### config.mk
export PLATFORM = asap7
export DESIGN_NAME = fetch_unit_flat
export DESIGN_NICKNAME = d
export VERILOG_FILES = /design/src/rtl/cpu_pkg.sv /design/src/rtl/fetch_unit_if.sv /design/src/rtl/fetch_buffer.sv /design/src/rtl/fetch_unit.sv /design/src/flat_wrapper.sv
export SDC_FILE = /design/constraint.sdc
export NUM_CORES = 1
export LEC_CHECK = 0
export BUFFER_PORTS_ARGS = -buffer_cell BUFx2_ASAP7_75t_R
export CORE_MARGIN = 1
export CORE_UTILIZATION = 56
export CORNER = TC
export DETAILED_ROUTE_END_ITERATION = 10
export HOLD_SLACK_MARGIN = 6.0
export PLACE_DENSITY = 0.81
export REMOVE_ABC_BUFFERS = 1
export SLEW_MARGIN = 20
export SYNTH_ARGS = -nofsm -noshare
export SYNTH_HDL_FRONTEND = slang
export SYNTH_HIERARCHICAL = 1
export SYNTH_MINIMUM_KEEP_SIZE = 0
export SYNTH_SLANG_ARGS = --single-unit
export TNS_END_PERCENT = 50
### constraint.sdc
# times in ps, capacitances in fF
create_clock -name clk -period 450 [get_ports clk]
set_input_delay 112.5 -clock clk [delete_from_list [all_inputs] [get_ports clk]]
set_output_delay 112.5 -clock clk [all_outputs]
set_load 2 [all_outputs]
### src/rtl/cpu_pkg.sv
`default_nettype none
// =============================================================================
// Module   : cpu_pkg
// Brief    : Shared fetch-path widths, halt encoding, FSM state and entry types.
// Revision : 1.0
// =============================================================================
package cpu_pkg;

   localparam int ADDR_W = 7;
   localparam int WORD_W = 32;
   localparam logic [WORD_W-1:0] HALT_WORD = 32'hFFFF_FFFF;

   typedef enum logic [1:0] {
      FS_RESET = 2'd0,
      FS_RUN   = 2'd1,
      FS_HALT  = 2'd2
   } fetch_state_t;

   typedef struct packed {
      logic [WORD_W-1:0] word;
      logic [ADDR_W-1:0] pc;
   } fetch_entry_t;

   // Occupancy after one cycle of buffer activity.
   function automatic logic [1:0] next_count(input logic [1:0] count,
                                             input logic       push,
                                             input logic       pop);
      return count + {1'b0, push} - {1'b0, pop};
   endfunction

endpackage
`default_nettype wire

### src/rtl/fetch_unit_if.sv
`default_nettype none
// =============================================================================
// Module   : fetch_unit_if
// Brief    : ROM, redirect and decode handshake bundle for fetch_unit.
//            Carries the halted flag only when FETCH_HALT_EN is defined.
// Revision : 1.0
// =============================================================================
interface fetch_unit_if #(
   parameter int ADDR_W = cpu_pkg::ADDR_W,
   parameter int WORD_W = cpu_pkg::WORD_W
);

   logic [ADDR_W-1:0] rom_addr;
   logic              rom_en;
   logic [WORD_W-1:0] rom_data;
   logic              redirect_valid;
   logic [ADDR_W-1:0] redirect_addr;
   logic [WORD_W-1:0] instr;
   logic [ADDR_W-1:0] instr_pc;
   logic              instr_valid;
   logic              instr_ready;
`ifdef FETCH_HALT_EN
   logic              halted;
`endif

   modport master (
`ifdef FETCH_HALT_EN
      output halted,
`endif
      output rom_addr,
      output rom_en,
      input  rom_data,
      input  redirect_valid,
      input  redirect_addr,
      output instr,
      output instr_pc,
      output instr_valid,
      input  instr_ready
   );

   modport slave (
`ifdef FETCH_HALT_EN
      input  halted,
`endif
      input  rom_addr,
      input  rom_en,
      output rom_data,
      output redirect_valid,
      output redirect_addr,
      input  instr,
      input  instr_pc,
      input  instr_valid,
      output instr_ready
   );

endinterface
`default_nettype wire

### src/rtl/fetch_buffer.sv
`default_nettype none
// =============================================================================
// Module   : fetch_buffer
// Brief    : Two-entry FIFO of fetched words with push/pop/flush and occupancy.
// Revision : 1.0
// =============================================================================
module fetch_buffer
   import cpu_pkg::*;
(
   input  logic         clk,
   input  logic         reset,
   input  logic         i_push,
   input  fetch_entry_t i_entry,
   input  logic         i_pop,
   input  logic         i_flush,
   output fetch_entry_t o_head,
   output logic [1:0]   o_count
);

   fetch_entry_t r_mem [2];
   logic         r_rd_ptr;
   logic         r_wr_ptr;
   logic [1:0]   r_count;
   logic         w_pop;
   logic         w_push;

   assign w_pop  = i_pop && (r_count != 2'd0);
   assign w_push = i_push && ((r_count != 2'd2) || w_pop);

   always_ff @(posedge clk or negedge reset) begin
      if (!reset) begin
         r_rd_ptr <= 1'b0;
         r_wr_ptr <= 1'b0;
         r_count  <= 2'd0;
      end else if (i_flush) begin
         r_rd_ptr <= 1'b0;
         r_wr_ptr <= 1'b0;
         r_count  <= 2'd0;
      end else begin
         if (w_push) r_wr_ptr <= ~r_wr_ptr;
         if (w_pop)  r_rd_ptr <= ~r_rd_ptr;
         r_count <= next_count(r_count, w_push, w_pop);
      end
   end

   // Storage needs no reset: the head is masked to zero while empty.
   always_ff @(posedge clk) begin
      if (w_push && !i_flush) r_mem[r_wr_ptr] <= i_entry;
   end

   assign o_head  = (r_count != 2'd0) ? r_mem[r_rd_ptr] : '0;
   assign o_count = r_count;

endmodule
`default_nettype wire

### src/rtl/fetch_unit.sv
`default_nettype none
// =============================================================================
// Module   : fetch_unit
// Brief    : PC, ROM issue, redirect/kill and decode buffering for instruction
//            fetch. Optional halt-on-HALT_WORD behind FETCH_HALT_EN.
// Revision : 1.0
// =============================================================================
module fetch_unit #(
   parameter int               ADDR_W   = cpu_pkg::ADDR_W,
   parameter int               WORD_W   = cpu_pkg::WORD_W,
   parameter logic [ADDR_W-1:0] RESET_PC = '0
) (
   input  logic        clk,
   input  logic        reset,
   fetch_unit_if.master bus
);

   import cpu_pkg::*;

   fetch_state_t      r_state;
   fetch_state_t      w_state_nxt;
   logic [ADDR_W-1:0] r_pc;
   logic [ADDR_W-1:0] r_tag;
   logic              r_inflight;
   logic [1:0]        w_count;
   logic [2:0]        w_load;
   logic              w_pop;
   logic              w_push;
   logic              w_issue;
   logic              w_redirect;
   fetch_entry_t      w_entry;
   fetch_entry_t      w_head;

   // Redirects are only honoured once the FSM has left RESET.
   assign w_redirect = bus.redirect_valid && (r_state != FS_RESET);
   assign w_pop      = (w_count != 2'd0) && bus.instr_ready;
   assign w_load     = {1'b0, w_count} + {2'b00, r_inflight} - {2'b00, w_pop};
   assign w_issue    = (r_state == FS_RUN) && !bus.redirect_valid && (w_load < 3'd2);

   // Returned data is dropped when a redirect lands on it or fetch has halted.
   assign w_push     = r_inflight && !w_redirect && (r_state == FS_RUN);
   assign w_entry    = '{word: bus.rom_data, pc: r_tag};

   always_comb begin
      w_state_nxt = r_state;
      unique case (r_state)
         FS_RESET: w_state_nxt = FS_RUN;
         FS_RUN: begin
`ifdef FETCH_HALT_EN
            if (w_push && (bus.rom_data == HALT_WORD)) w_state_nxt = FS_HALT;
`endif
         end
         FS_HALT: begin
            if (w_redirect) w_state_nxt = FS_RUN;
         end
         default: w_state_nxt = FS_RESET;
      endcase
   end

   always_ff @(posedge clk or negedge reset) begin
      if (!reset) begin
         r_state    <= FS_RESET;
         r_pc       <= RESET_PC;
         r_tag      <= '0;
         r_inflight <= 1'b0;
      end else begin
         r_state    <= w_state_nxt;
         r_inflight <= w_issue;
         if (w_issue) r_tag <= r_pc;
         if (w_redirect)   r_pc <= bus.redirect_addr;
         else if (w_issue) r_pc <= r_pc + 1'b1;
      end
   end

   fetch_buffer u_buffer (
      .clk     (clk),
      .reset   (reset),
      .i_push  (w_push),
      .i_entry (w_entry),
      .i_pop   (w_pop),
      .i_flush (w_redirect),
      .o_head  (w_head),
      .o_count (w_count)
   );

   assign bus.rom_addr    = r_pc;
   assign bus.rom_en      = w_issue;
   assign bus.instr       = w_head.word;
   assign bus.instr_pc    = w_head.pc;
   assign bus.instr_valid = (w_count != 2'd0);
`ifdef FETCH_HALT_EN
   assign bus.halted      = (r_state == FS_HALT);
`endif

endmodule
`default_nettype wire
### src/flat_wrapper.sv
// flat-port wrapper written by rule: the top's interface ports become plain ports
module fetch_unit_flat import cpu_pkg::*;
#(
   parameter int               ADDR_W   = cpu_pkg::ADDR_W,
   parameter int               WORD_W   = cpu_pkg::WORD_W,
   parameter logic [ADDR_W-1:0] RESET_PC = '0
)
  (clk, reset, bus_rom_addr, bus_rom_en, bus_rom_data, bus_redirect_valid, bus_redirect_addr, bus_instr, bus_instr_pc, bus_instr_valid, bus_instr_ready);
  fetch_unit_if #(.ADDR_W(ADDR_W), .WORD_W(WORD_W)) bus_i ();
  input  logic clk;
  input  logic reset;
  output wire logic [$bits(bus_i.rom_addr)-1:0] bus_rom_addr;
  output wire logic [$bits(bus_i.rom_en)-1:0] bus_rom_en;
  input wire logic [$bits(bus_i.rom_data)-1:0] bus_rom_data;
  input wire logic [$bits(bus_i.redirect_valid)-1:0] bus_redirect_valid;
  input wire logic [$bits(bus_i.redirect_addr)-1:0] bus_redirect_addr;
  output wire logic [$bits(bus_i.instr)-1:0] bus_instr;
  output wire logic [$bits(bus_i.instr_pc)-1:0] bus_instr_pc;
  output wire logic [$bits(bus_i.instr_valid)-1:0] bus_instr_valid;
  input wire logic [$bits(bus_i.instr_ready)-1:0] bus_instr_ready;
  assign bus_rom_addr = bus_i.rom_addr;
  assign bus_rom_en = bus_i.rom_en;
  assign bus_i.rom_data = bus_rom_data;
  assign bus_i.redirect_valid = bus_redirect_valid;
  assign bus_i.redirect_addr = bus_redirect_addr;
  assign bus_instr = bus_i.instr;
  assign bus_instr_pc = bus_i.instr_pc;
  assign bus_instr_valid = bus_i.instr_valid;
  assign bus_i.instr_ready = bus_instr_ready;
  fetch_unit #(.ADDR_W(ADDR_W), .WORD_W(WORD_W), .RESET_PC(RESET_PC)) u_core (.clk(clk), .reset(reset), .bus(bus_i));
endmodule
=== Yosys cells after proc, flatten, opt, wreduce, memory -nomap -nowiden ===
Memories as Yosys holds them, arrays and structs flattened.
Cells that the tools add are included.

* Output and inout bits: 48
* Flip-flop bits (word level): 21
* Memories kept: 1
* Bits in writable memories: 78
* Word-level logic and storage cells: 52
* Bits of input ports: 43

{| class="wikitable"
|+ Memories
! memory !! depth !! width !! rd ports !! clocked after Yosys merged registers in !! wr ports !! line !! RTL
|-
| u_core.u_buffer.r_mem || 2 || 39 || 1 || 0 || 1 || fetch_buffer.sv:20 || <nowiki>fetch_entry_t r_mem [2];</nowiki>
|}

* Bitwise gates (word level): 3
* Add/sub/neg operators: 5
* Reduce and logical (&&, ||, !) cells: 19
* $lt $le $gt $ge: 1
* Equality and inequality tests: 4
* Mux-type cells: 12

{| class="wikitable"
|+ Operator list
! operator !! number
|-
| 39-bit two-way mux || 1
|-
| 7-bit two-way mux || 2
|-
| 2-bit nonzero test || 5
|-
| 1-bit logical AND || 9
|-
| 7-bit by 1-bit adder with 7-bit output (second input constant) || 1
|-
| 1-bit two-way mux || 6
|-
| 2-bit case mux with 3 select lines || 1
|-
| 2-bit two-way mux || 2
|-
| 2-bit by 1-bit adder with 3-bit output || 1
|-
| 3-bit by 2-bit less-than comparator with 1-bit output (second input constant) || 1
|-
| 1-bit NOT || 3
|-
| 3-bit by 1-bit subtractor with 3-bit output || 1
|-
| 2-bit by 1-bit adder with 2-bit output || 1
|-
| 2-bit by 1-bit == test with 1-bit output (second input constant) || 1
|-
| 2-bit == test (second input constant) || 1
|-
| 1-bit logical NOT || 2
|-
| 2-bit logical NOT || 1
|-
| 2-bit by 1-bit inequality test with 1-bit output (second input constant) || 1
|-
| 2-bit inequality test (second input constant) || 1
|-
| 2-bit AND reduction || 1
|-
| 2-bit by 1-bit subtractor with 2-bit output || 1
|-
| 1-bit logical OR || 1
|}

=== Depth between registers and ports, before layout ===
Gate-level depths: netlist of run 1.

* Word-level depth: 9
* Gate-level depth with buffers: 11

=== Hierarchy ===
The synthesis of run 1 kept the hierarchy.

{| class="wikitable"
|+ By module, submodules not included
! module !! cells an instance !! area each (um^2) !! times used
|-
| fetch_buffer || 464 || 56.891 || 1
|-
| fetch_unit || 97 || 13.486 || 1
|}

=== Worst setup path after synthesis of run 1 ===
Ideal clock, no wire load.

* Path type: input to register
* Start point: input bus_redirect_valid
* End point: memory u_core/u_buffer/r_mem[0][0] (netlist bit)
* Stages on the path: 9
* Arrival: 350.1 ps
* Buffers on the path: 3
* Library setup time: 20.0 ps
* Data required time: 430.0 ps
* Setup slack: 79.8 ps
* Cells stage by stage: BUFx6f -> NAND2x1 -> INVx1 -> INVx1 -> AND2x2 -> BUFx3 -> BUFx3 -> AND3x1 -> AO21x1

* Word-level cells in the longest chain between the ends: 8

{| class="wikitable"
|+ RTL lines
! element !! line !! RTL
|-
| start: declaration || flat_wrapper.sv:15 || <nowiki>input wire logic [$bits(bus_i.redirect_valid)-1:0] bus_redirect_valid;</nowiki>
|-
| 1-bit logical AND * || fetch_unit.sv:35 || <nowiki>assign w_redirect = bus.redirect_valid && (r_state != FS_RESET);</nowiki>
|-
| net u_core.w_redirect || fetch_unit.sv:30 || <nowiki>logic w_redirect;</nowiki>
|-
| 1-bit logical NOT * || fetch_buffer.sv:48, fetch_unit.sv:41 ||
|-
| 1-bit logical AND (2 in series) || fetch_unit.sv:41 || <nowiki>assign w_push = r_inflight && !w_redirect && (r_state == FS_RUN);</nowiki>
|-
| 1-bit logical AND || fetch_buffer.sv:28 || <nowiki>assign w_push = i_push && ((r_count != 2'd2) || w_pop);</nowiki>
|-
| 1-bit logical AND * || fetch_buffer.sv:48 || <nowiki>if (w_push && !i_flush) r_mem[r_wr_ptr] <= i_entry;</nowiki>
|-
| 1-bit two-way mux * || fetch_buffer.sv:48 ||
|-
| 1-bit two-way mux (implied by the code) * || fetch_buffer.sv:48 ||
|-
| end: declaration || fetch_buffer.sv:20 ||
|}

The timed path passes the listed nets; every way through them passes the cells marked *.

=== Final worst setup path of run 1 ===
* Start point: register u_core.u_buffer.r_count[0] (netlist: u_core/u_buffer/o_count[0])
* End point: output bus_instr[22]

* Word-level cells in the longest chain between the ends: 2

{| class="wikitable"
|+ RTL lines
! element !! line !! RTL
|-
| start: declaration || fetch_buffer.sv:23 || <nowiki>logic [1:0] r_count;</nowiki>
|-
| start signal: assignment || fetch_buffer.sv:42 || <nowiki>r_count <= next_count(r_count, w_push, w_pop);</nowiki>
|-
| 2-bit nonzero test || fetch_buffer.sv:51 || <nowiki>assign o_head = (r_count != 2'd0) ? r_mem[r_rd_ptr] : '0;</nowiki>
|-
| 39-bit two-way mux || fetch_buffer.sv:51 ||
|-
| end: declaration || flat_wrapper.sv:17 || <nowiki>output wire logic [$bits(bus_i.instr)-1:0] bus_instr;</nowiki>
|}

Every way passes these cells.

==> results of run 1 <==
-- kinds of logic after synthesis --
| family | synth area share |
|---|---|
| xor+xnor | 0.00228 |
| simple gates | 0.206 |
| flops | 0.431 |
| buf+inv | 0.126 |
| other cells | 0.00124 |
| compound gates | 0.234 |
-- layer usage --
layer  share of wire  GRT usage  vias to the layer above
M1                 -          -                     2018
M2              0.39      0.217                     2791
M3              0.48      0.193                      330
M4             0.097     0.0262                       53
M5             0.032     0.0342                        0
M6                 0          0                        0
M7                 0          0                        -
-- through the flow --
| step | total power, mW | cells | setup WS, ps |
|---|---|---|---|
| after global placement | 0.746 | 715 | 65.5 |
| after detailed placement | 0.751 | 715 | 61.9 |
| after CTS | 0.922 | 731 | 29.3 |
| after floorplan | 0.695 | 534 | -110 |
| final | 0.921 | 731 | 29.6 |
| after global routing | 0.950 | 731 | 15.2 |
-- flip-flops by register name, summed over array words and instances, names as in the netlist --
| signal | count |
|---|---|
| u_core/bus.rom_addr | 7 |
| u_core/r_inflight | 1 |
| u_core/r_state | 1 |
| u_core/r_tag | 7 |
| u_core/u_buffer/o_count | 2 |
| u_core/u_buffer/r_mem | 78 |
| u_core/u_buffer/r_rd_ptr | 1 |
| u_core/u_buffer/r_wr_ptr | 1 |
-- power by group through the flow --
stage	combinational, mW	sequential, mW	clock (mW)
after floorplan	0.224	0.471	0
after global placement	0.279	0.466	0
after detailed placement	0.283	0.468	0
after CTS	0.286	0.456	0.179
after global routing	0.301	0.461	0.188
final	0.286	0.456	0.179
-- path summary, 6_finish.rpt --
path / start / endpoint / slack, ps / depth (start not counted)
setup / recovery: u_core/u_buffer/o_count[0]$_DFF_PN0_ / bus_instr[22] / 30 / 4
hold / removal: reset / u_core/u_buffer/o_count[0]$_DFF_PN0_ / 54 / 1
setup reg to reg: u_core/u_buffer/o_count[1]$_DFF_PN0_ / u_core/u_buffer/r_mem[0][32]$_DFFE_PP_ / 86 / 7
hold reg to reg: u_core/u_buffer/r_mem[1][35]$_DFFE_PP_ / u_core/u_buffer/r_mem[1][35]$_DFFE_PP_ / 66 / 2
max in group asynchronous: reset / u_core/r_tag[2]$_DFFE_PN0P_ / 372 / 1
min in group clk: u_core/u_buffer/r_mem[1][35]$_DFFE_PP_ / u_core/u_buffer/r_mem[1][35]$_DFFE_PP_ / 66 / 2
-- layout by cell type (no fill, tap or decap), types with 7 or more instances in the layout --
master | synthesis | routed
BUFx4 | 0 | 9
AND3x1 | 44 | 44
BUFx2 | 33 | 91
BUFx3 | 5 | 7
OA21x2 | 50 | 50
INVx1 | 101 | 101
AO21x1 | 45 | 45
DFFASRHQNx1 | 20 | 20
OR4x1 | 41 | 41
NAND2x1 | 55 | 55
TIEHIx1 | 2 | 21
OA211x2 | 43 | 43
DFFHQNx1 | 78 | 78
-- area by class of cell --
| class | instances | area [µm²] | share of cell area |
|---|---|---|---|
| timing repair buffer | 99 | 7.46 | 0.0942 |
| inverter | 106 | 4.78 | 0.0603 |
| tap | 82 | 2.39 | 0.0302 |
| multi-input combinational | 309 | 31.1 | 0.393 |
| clock inverter | 2 | 0.146 | 0.00184 |
| sequential | 98 | 30.3 | 0.383 |
| clock buffer | 14 | 2.10 | 0.0265 |
| tie | 21 | 0.919 | 0.0116 |
==> impl_metrics.csv, run 1 <==
group,metric,value,unit
pwr,swShare,0.297,
outcome,outcome,"complete, no violations",
synth,avgSynthCellArea,0.125,µm²
pwr,seqPwrFrac,0.495,
synth,synthCells,561,
placement,placed_cell_area,77.0,µm²
drt,routedWlPerCell,1.90,µm
cells_and_area,syn2layout_area_growth,12.6,%
sta,rsz0062_at_grt,"false",
sta,finalSetupTns,0,ps
drt,routed_wl,1.39,mm
floorplanning,ios,91,
synth,ys_seq_area_frac,0.431,
synth,yosys-top-cells-count,"INVx1, DFFHQNx1, NAND2x1, OA21x2, AO21x1",
critical_path,max_stage_delay,94,ps
critical_path,cp-end-kind,"output port",
pwr,powerDensity,11600,nW/µm²
global_routing,grt_pass1_wl,2.23,mm
cells_and_area,nFillCells,668,
critical_path,worstPathArrival,308,ps
clock_tree,clk_path_buf_depth,2,
critical_path,worst_ep_required_time,338,ps
drt,first_pass_iters,3,
critical_path,cp_slowest_cell,"DFFASRHQNx1",
sta,fmax,2.38,GHz
synth,netlist_area,70.4,µm²
drt,routed-wl-m4,135,µm
global_routing,grt_max_degree,61,
floorplanning,fp.dieH,13.2,µm
clock_tree,cts_sinks,98,
floorplanning,start_util,0.569,
floorplanning,row_count,41,
drt,antenna_left,0,
clock_tree,clk_pin_slew,28,ps
global_routing,grt_pass1_vias,5053,
global_routing,grt_usage,0.0960,
synth,ys_seq_elements,98,
synth,async_reset_ff_frac,0.204,
pwr,switching_power,0.274,mW
drt,wl_m3,671,µm
sta,relSlewSlack,0.494,
pwr,p_leak,65.0,nW
clock_tree,cts_tree,"built",
synth,synthMostInstantiatedCell,"INVx1",
placement,port_buffers,90,
cells_and_area,antennaDiodeCount,0,
clock_tree,cts_root_buf,"BUFx4",
sta,finalSetupViolCount,0,
synth,yosysWarnings,34,
sta,fin_crit_sh,0.934,
sta,worst_pin_slew,162,ps
clock_tree,hold_buffers,0,
cells_and_area,post-route-util,0.640,
critical_path,cp-start-kind,"flop",
pwr,p_int,0.647,mW
clock_tree,h-tree-depth,3,
sta,period_minus_slack,420,ps
drt,vias_per_cell,7.10,
drt,drc,0,
clock_tree,cts_setup_buffers,0,
floorplanning,dieArea,175,µm²
pwr,clockPowerShare,0.194,
cells_and_area,drive_above_1_share,0.356,
sta,whs,54.2,ps
sta,slew_violations,0,
synth,synth_top_cell_area_share,0.323,
clock_tree,cts_resized,0,
synth,synth_cell_type_count,34,
placement,gp_congestion,0.538,
synth,netlist_top_cells_area,"DFFHQNx1, DFFASRHQNx1, OA21x2, OA211x2, NAND2x1",
floorplanning,core_area,124,µm²
clock_tree,clk_latency,65,ps
sta,final_hold_viol_count,0,
placement,dpl.hpwl,881,µm
run,cap_violations,0,
critical_path,path_delay_family,"flip-flops",
synth,yosysTopAreaCell,"DFFHQNx1",
critical_path,path_max_fanout,41,
sta,clock_skew,3.75,ps
synth,synth_flop_cell,"DFFHQNx1",
min_path,min-delay-path-class,"input port to asynchronous set/reset pin",
critical_path,cp_num_buf_inv,2,
pwr,combPwrFrac,0.311,
critical_path,worstSetupPathType,"flop to output port",
drt,initialDrtViolationCount,112,
floorplanning,die_w,13.2,µm
cells_and_area,final_area,79.2,µm²
pwr,peakVddDrop,0.00754,V
clock_tree,numCtsBuffers,9,
drt,wl_m2,535,µm
critical_path,crit_chain,"NAND2x1, BUFx3, OA211x2, BUFx2",
global_routing,grt.overflow.total,0,
cells_and_area,nets,687,
drt,vias,5192,
No activity file was read; power rests on OpenSTA's default activity.
==> run 2: changes to the inputs <==
Settings changed: REMOVE_ABC_BUFFERS 1 to unset.
==> impl_metrics.csv, run 2 (synthesis gave the netlist of run 1 again) <==
group,metric,value,unit
global_routing,grt_max_degree,69,
drt,antenna_left,0,
drt,vias,5088,
cells_and_area,post-route-util,0.641,
clock_tree,clk_path_buf_depth,2,
floorplanning,row_count,41,
floorplanning,die_w,13.2,µm
pwr,peakVddDrop,0.00634,V
floorplanning,fp.dieH,13.2,µm
cells_and_area,antennaDiodeCount,0,
sta,finalSetupTns,0,ps
critical_path,r2r_setup_slack,97,ps
cells_and_area,largest_reg_flops,78,
floorplanning,start_util,0.569,
sta,rsz0062_at_grt,"false",
critical_path,worst_ep_required_time,338,ps
sta,slew_violations,0,
global_routing,grt_pass1_vias,4865,
cells_and_area,syn2layout_area_growth,12.6,%
sta,final_hold_viol_count,0,
floorplanning,core_area,124,µm²
critical_path,cp_num_buf_inv,2,
cells_and_area,final_common_cell,"INVx1",
clock_tree,cts_sinks,98,
critical_path,r2r_start,"u_core/u_buffer/o_count[1]$_DFF_PN0_",
sta,worst_pin_slew,146,ps
clock_tree,clk_pin_slew,27,ps
critical_path,rr_worst_depth,7,
sta,finalSetupViolCount,0,
placement,port_buffers,90,
critical_path,cp-start-kind,"flop",
sta,clock_skew,3.94,ps
critical_path,path_max_fanout,41,
min_path,min-delay-path-class,"input port to asynchronous set/reset pin",
critical_path,cp-end-kind,"output port",
clock_tree,cts_root_buf,"BUFx4",
cells_and_area,drive_above_1_share,0.359,
drt,initialDrtViolationCount,172,
outcome,outcome,"complete, no violations",
clock_tree,clk_latency,65,ps
critical_path,worstSetupPathType,"flop to output port",
pwr,powerDensity,11400,nW/µm²
pwr,p_leak,65.2,nW
global_routing,grt_usage,0.0965,
critical_path,path_delay_family,"flip-flops",
global_routing,grt.overflow.total,0,
clock_tree,h-tree-depth,3,
clock_tree,numCtsBuffers,9,
drt,routedWlPerCell,1.87,µm
clock_tree,cts_setup_buffers,0,
critical_path,cp_slowest_cell,"DFFASRHQNx1",
placement,dpl.hpwl,888,µm
floorplanning,dieArea,175,µm²
global_routing,grt_pass1_wl,2.23,mm
critical_path,max_stage_delay,93,ps
sta,fin_ws,26.7,ps
sta,period_minus_slack,423,ps
cells_and_area,nets,690,
floorplanning,ios,91,
sta,fmax,2.36,GHz
clock_tree,cts_resized,0,
clock_tree,cts_tree,"built",
cells_and_area,largest_register,"u_core/u_buffer/r_mem",
sta,whs,52.9,ps
placement,gp_congestion,0.521,
critical_path,worstPathArrival,311,ps
drt,first_pass_iters,3,
cells_and_area,final_cell_mix,"INVx1, BUFx2, DFFHQNx1",
sta,fin_crit_sh,0.941,
drt,routed_wl,1.37,mm
pwr,p_total,0.901,mW
placement,post-place-ws,79.2,ps
critical_path,crit_chain,"NAND2x1, BUFx3, OA211x2, BUFx2",
sta,relSlewSlack,0.545,
critical_path,rr_endpoint,"u_core/u_buffer/r_mem[0][19]$_DFFE_PP_",
clock_tree,hold_buffers,0,
run,cap_violations,0,
drt,vias_per_cell,6.93,
drt,drc,0,
[run 2: cell count changes in the layout (fill, tap and decap cells not counted), sizes merged]
cell | before | now
BUF | 113 | 118
INV | 108 | 106
[run 2: power by group]
part	total [mW]	leakage, nW	switching [mW]	internal, mW
Clock	0.160	2.44	0.0820	0.0778
Sequential	0.454	21.3	0.0457	0.408
Combinational	0.288	41.4	0.140	0.148
Total	0.901	65.2	0.268	0.633
[run 2: area by class of cell]
type / instances / area (µm²)
fill: 652 / 44.5
multi-input combinational: 309 / 31.1
sequential: 98 / 30.3
timing repair buffer: 102 / 7.79
inverter: 106 / 4.78
tap: 82 / 2.39
clock buffer: 16 / 1.94
tie: 21 / 0.919
[run 2: worst reg2reg max path, stage by stage, from the launching register on]
cell and delay, ps:
DFFASRHQNx1 86, INVx2 27, OR2x2 31, AND2x2 30
OA31x2 36, NAND2x1 63, BUFx6f 42, OA21x2 27
[run 2: metal layers]
metal / GRT usage / wire [µm] / vias to the layer above
M7: 0 / 0 / -
M6: 0 / 0 / 0
M5: 0.0337 / 46 / 0
M4: 0.0298 / 126 / 56
M3: 0.193 / 681 / 311
M2: 0.217 / 517 / 2697
M1: - / - / 2024
[run 2: worst max-delay path by stage]
stage	slack [ps]	startpoint	depth (start not counted)	to
3_5_place_dp	79	bus_redirect_valid	7	u_core/u_buffer/r_mem[1][9]$_DFFE_PP_
5_1_grt	14	u_core/u_buffer/o_count[0]$_DFF_PN0_	4	bus_instr[17]
4_1_cts	28	u_core/u_buffer/o_count[0]$_DFF_PN0_	4	bus_instr[17]
6_report	27	u_core/u_buffer/o_count[0]$_DFF_PN0_	4	bus_instr[10]
2_1_floorplan	80	bus_redirect_valid	9	u_core/u_buffer/r_mem[0][0]$_DFFE_PP_
3_3_place_gp	83	bus_redirect_valid	7	u_core/u_buffer/r_mem[1][14]$_DFFE_PP_
[run 2: metrics by stage]
step | std cells | area [µm²]
after floorplan | 580 | 71.2
after global placement | 718 | 77.3
after detailed placement | 718 | 77.3
after CTS | 734 | 79.3
after global routing | 734 | 79.3
final | 734 | 79.3
==> run 3: changes to the inputs <==
Settings changed: CELL_PAD_IN_SITES_DETAIL_PLACEMENT set to 1, CELL_PAD_IN_SITES_GLOBAL_PLACEMENT set to 1, CORE_UTILIZATION 56 to 45, PLACE_DENSITY 0.81 to unset, PLACE_DENSITY_LB_ADDON set to 0.1.
==> impl_metrics.csv, run 3 (synthesis gave the netlist of run 1 again) <==
group,metric,value,unit
outcome,outcome,"complete, no violations",
clock_tree,h-tree-depth,3,
critical_path,cp_num_buf_inv,2,
clock_tree,cts_sinks,98,
clock_tree,cts_tree,"built",
sta,whs,51.8,ps
drt,routedWlPerCell,2.09,µm
floorplanning,row_count,46,
placement,port_buffers,90,
placement,placed_cell_area,77.6,µm²
global_routing,grt_pass1_wl,2.45,mm
critical_path,worst_ep_required_time,338,ps
global_routing,grt_max_degree,49,
critical_path,timing.critical_path.from,"u_core/u_buffer/o_count[0]$_DFF_PN0_",
pwr,peakVddDrop,0.00272,V
cells_and_area,largest_reg_flops,78,
pwr,switching_power,0.277,mW
critical_path,cp-end-kind,"output port",
drt,initialDrtViolationCount,110,
critical_path,worstPathArrival,317,ps
sta,slew_violations,0,
critical_path,r2r_start,"u_core/u_buffer/o_count[1]$_DFF_PN0_",
sta,final_hold_viol_count,0,
clock_tree,clk_pin_slew,29,ps
floorplanning,ios,91,
pwr,swShare,0.293,
sta,clock_skew,4.50,ps
pwr,seqPwrFrac,0.485,
clock_tree,clk_path_buf_depth,2,
cells_and_area,final_area,80.2,µm²
cells_and_area,final_cell_mix,"INVx1, BUFx2, DFFHQNx1",
critical_path,endpoint,"bus_instr_pc[5]",
floorplanning,die_w,14.5,µm
pwr,p_total,0.943,mW
clock_tree,clk_latency,66,ps
floorplanning,start_util,0.454,
critical_path,crit_chain,"NAND2x2, BUFx6f, OA211x2, BUFx2",
pwr,clockPowerShare,0.209,
pwr,combPwrFrac,0.306,
drt,drc,0,
cells_and_area,nets,690,
sta,finalSetupTns,0,ps
cells_and_area,syn2layout_area_growth,14.0,%
drt,routed_wl,1.56,mm
critical_path,path_max_fanout,29,
critical_path,cp-start-kind,"flop",
sta,period_minus_slack,429,ps
pwr,powerDensity,11800,nW/µm²
sta,fin_crit_sh,0.954,
critical_path,rr_worst_depth,7,
floorplanning,fp.dieH,14.5,µm
placement,dpl.hpwl,1.01,mm
min_path,min-delay-path-class,"input port to asynchronous set/reset pin",
global_routing,grt_pass1_vias,5080,
placement,gp_congestion,0.544,
cells_and_area,final_common_cell,"INVx1",
critical_path,worstSetupPathType,"flop to output port",
drt,antenna_left,0,
sta,relSlewSlack,0.497,
critical_path,cp_num_cells,4,
pwr,p_leak,66.3,nW
floorplanning,dieArea,210,µm²
sta,rsz0062_at_grt,"false",
critical_path,path_delay_family,"flip-flops",
critical_path,cp_slowest_cell,"DFFASRHQNx1",
drt,vias,5129,
clock_tree,cts_root_buf,"BUFx4",
drt,first_pass_iters,4,
sta,fmax,2.33,GHz
global_routing,grt.overflow.total,0,
critical_path,max_stage_delay,97,ps
global_routing,grt_usage,0.0908,
sta,worst_pin_slew,161,ps
clock_tree,hold_buffers,0,
clock_tree,numCtsBuffers,9,
sta,finalSetupViolCount,0,
floorplanning,core_area,155,µm²
critical_path,rr_endpoint,"u_core/u_buffer/r_mem[0][20]$_DFFE_PP_",
run,cap_violations,0,
cells_and_area,antennaDiodeCount,0,
cells_and_area,drive_above_1_share,0.360,
cells_and_area,largest_register,"u_core/u_buffer/r_mem",
drt,vias_per_cell,6.89,
pwr,p_int,0.666,mW
critical_path,r2r_setup_slack,91,ps
[run 3: worst min-delay path by stage]
| stage | from | to | slack [ps] | cells after the start |
|---|---|---|---|---|
| 2_1_floorplan | u_core/u_buffer/r_mem[1][0]$_DFFE_PP_ | u_core/u_buffer/r_mem[1][0]$_DFFE_PP_ | 66 | 2 |
| 3_3_place_gp | u_core/u_buffer/r_mem[1][30]$_DFFE_PP_ | u_core/u_buffer/r_mem[1][30]$_DFFE_PP_ | 67 | 2 |
| 3_5_place_dp | u_core/u_buffer/r_mem[1][9]$_DFFE_PP_ | u_core/u_buffer/r_mem[1][9]$_DFFE_PP_ | 67 | 2 |
| 4_1_cts | reset | u_core/r_state[0]$_DFFE_PN0N_ | 50 | 1 |
| 5_1_grt | reset | u_core/r_state[0]$_DFFE_PN0N_ | 49 | 1 |
| 6_report | reset | u_core/r_state[0]$_DFFE_PN0N_ | 52 | 1 |
[run 3: power by group through the flow]
stage          Clock, mW  Combinational (mW)  Sequential (mW)
2_1_floorplan          0               0.245            0.460
3_3_place_gp           0               0.283            0.467
3_5_place_dp           0               0.287            0.469
4_1_cts            0.200               0.289            0.458
5_1_grt            0.207               0.305            0.463
6_report           0.198               0.288            0.457
[run 3: layer usage]
layer,part of all wire,wire length (µm),vias up,GRT usage
M7,0,0,-,0
M6,0,0,0,0
M5,0.037,58,0,0.0327
M4,0.058,91,61,0.0211
M3,0.49,766,234,0.186
M2,0.41,640,2810,0.202
M1,-,-,2024,-
[run 3: area by class of cell]
cell class	instances	area, µm²
multi-input combinational	309	31.2
timing repair buffer	102	7.79
inverter	106	4.78
tie	21	0.919
tap	92	2.68
sequential	98	30.3
fill	1103	74.7
clock inverter	1	0.0729
clock buffer	15	2.49
[run 3: stage by stage]
step | utilization | setup slack [ps] | std cells
floorplan | - | 79.8 | 580
global placement | 0.501 | 82.0 | 728
detailed placement | 0.501 | 78.7 | 728
CTS | 0.518 | 3.26 | 744
global route | 0.518 | 8.08 | 744
finish | 0.518 | 20.7 | 744
[run 3: repair_timing]
action                                  in CTS  in global routing
gates resized for setup                      0                  1
setup buffers                                0                  0
endpoints found under the setup margin       0                 27
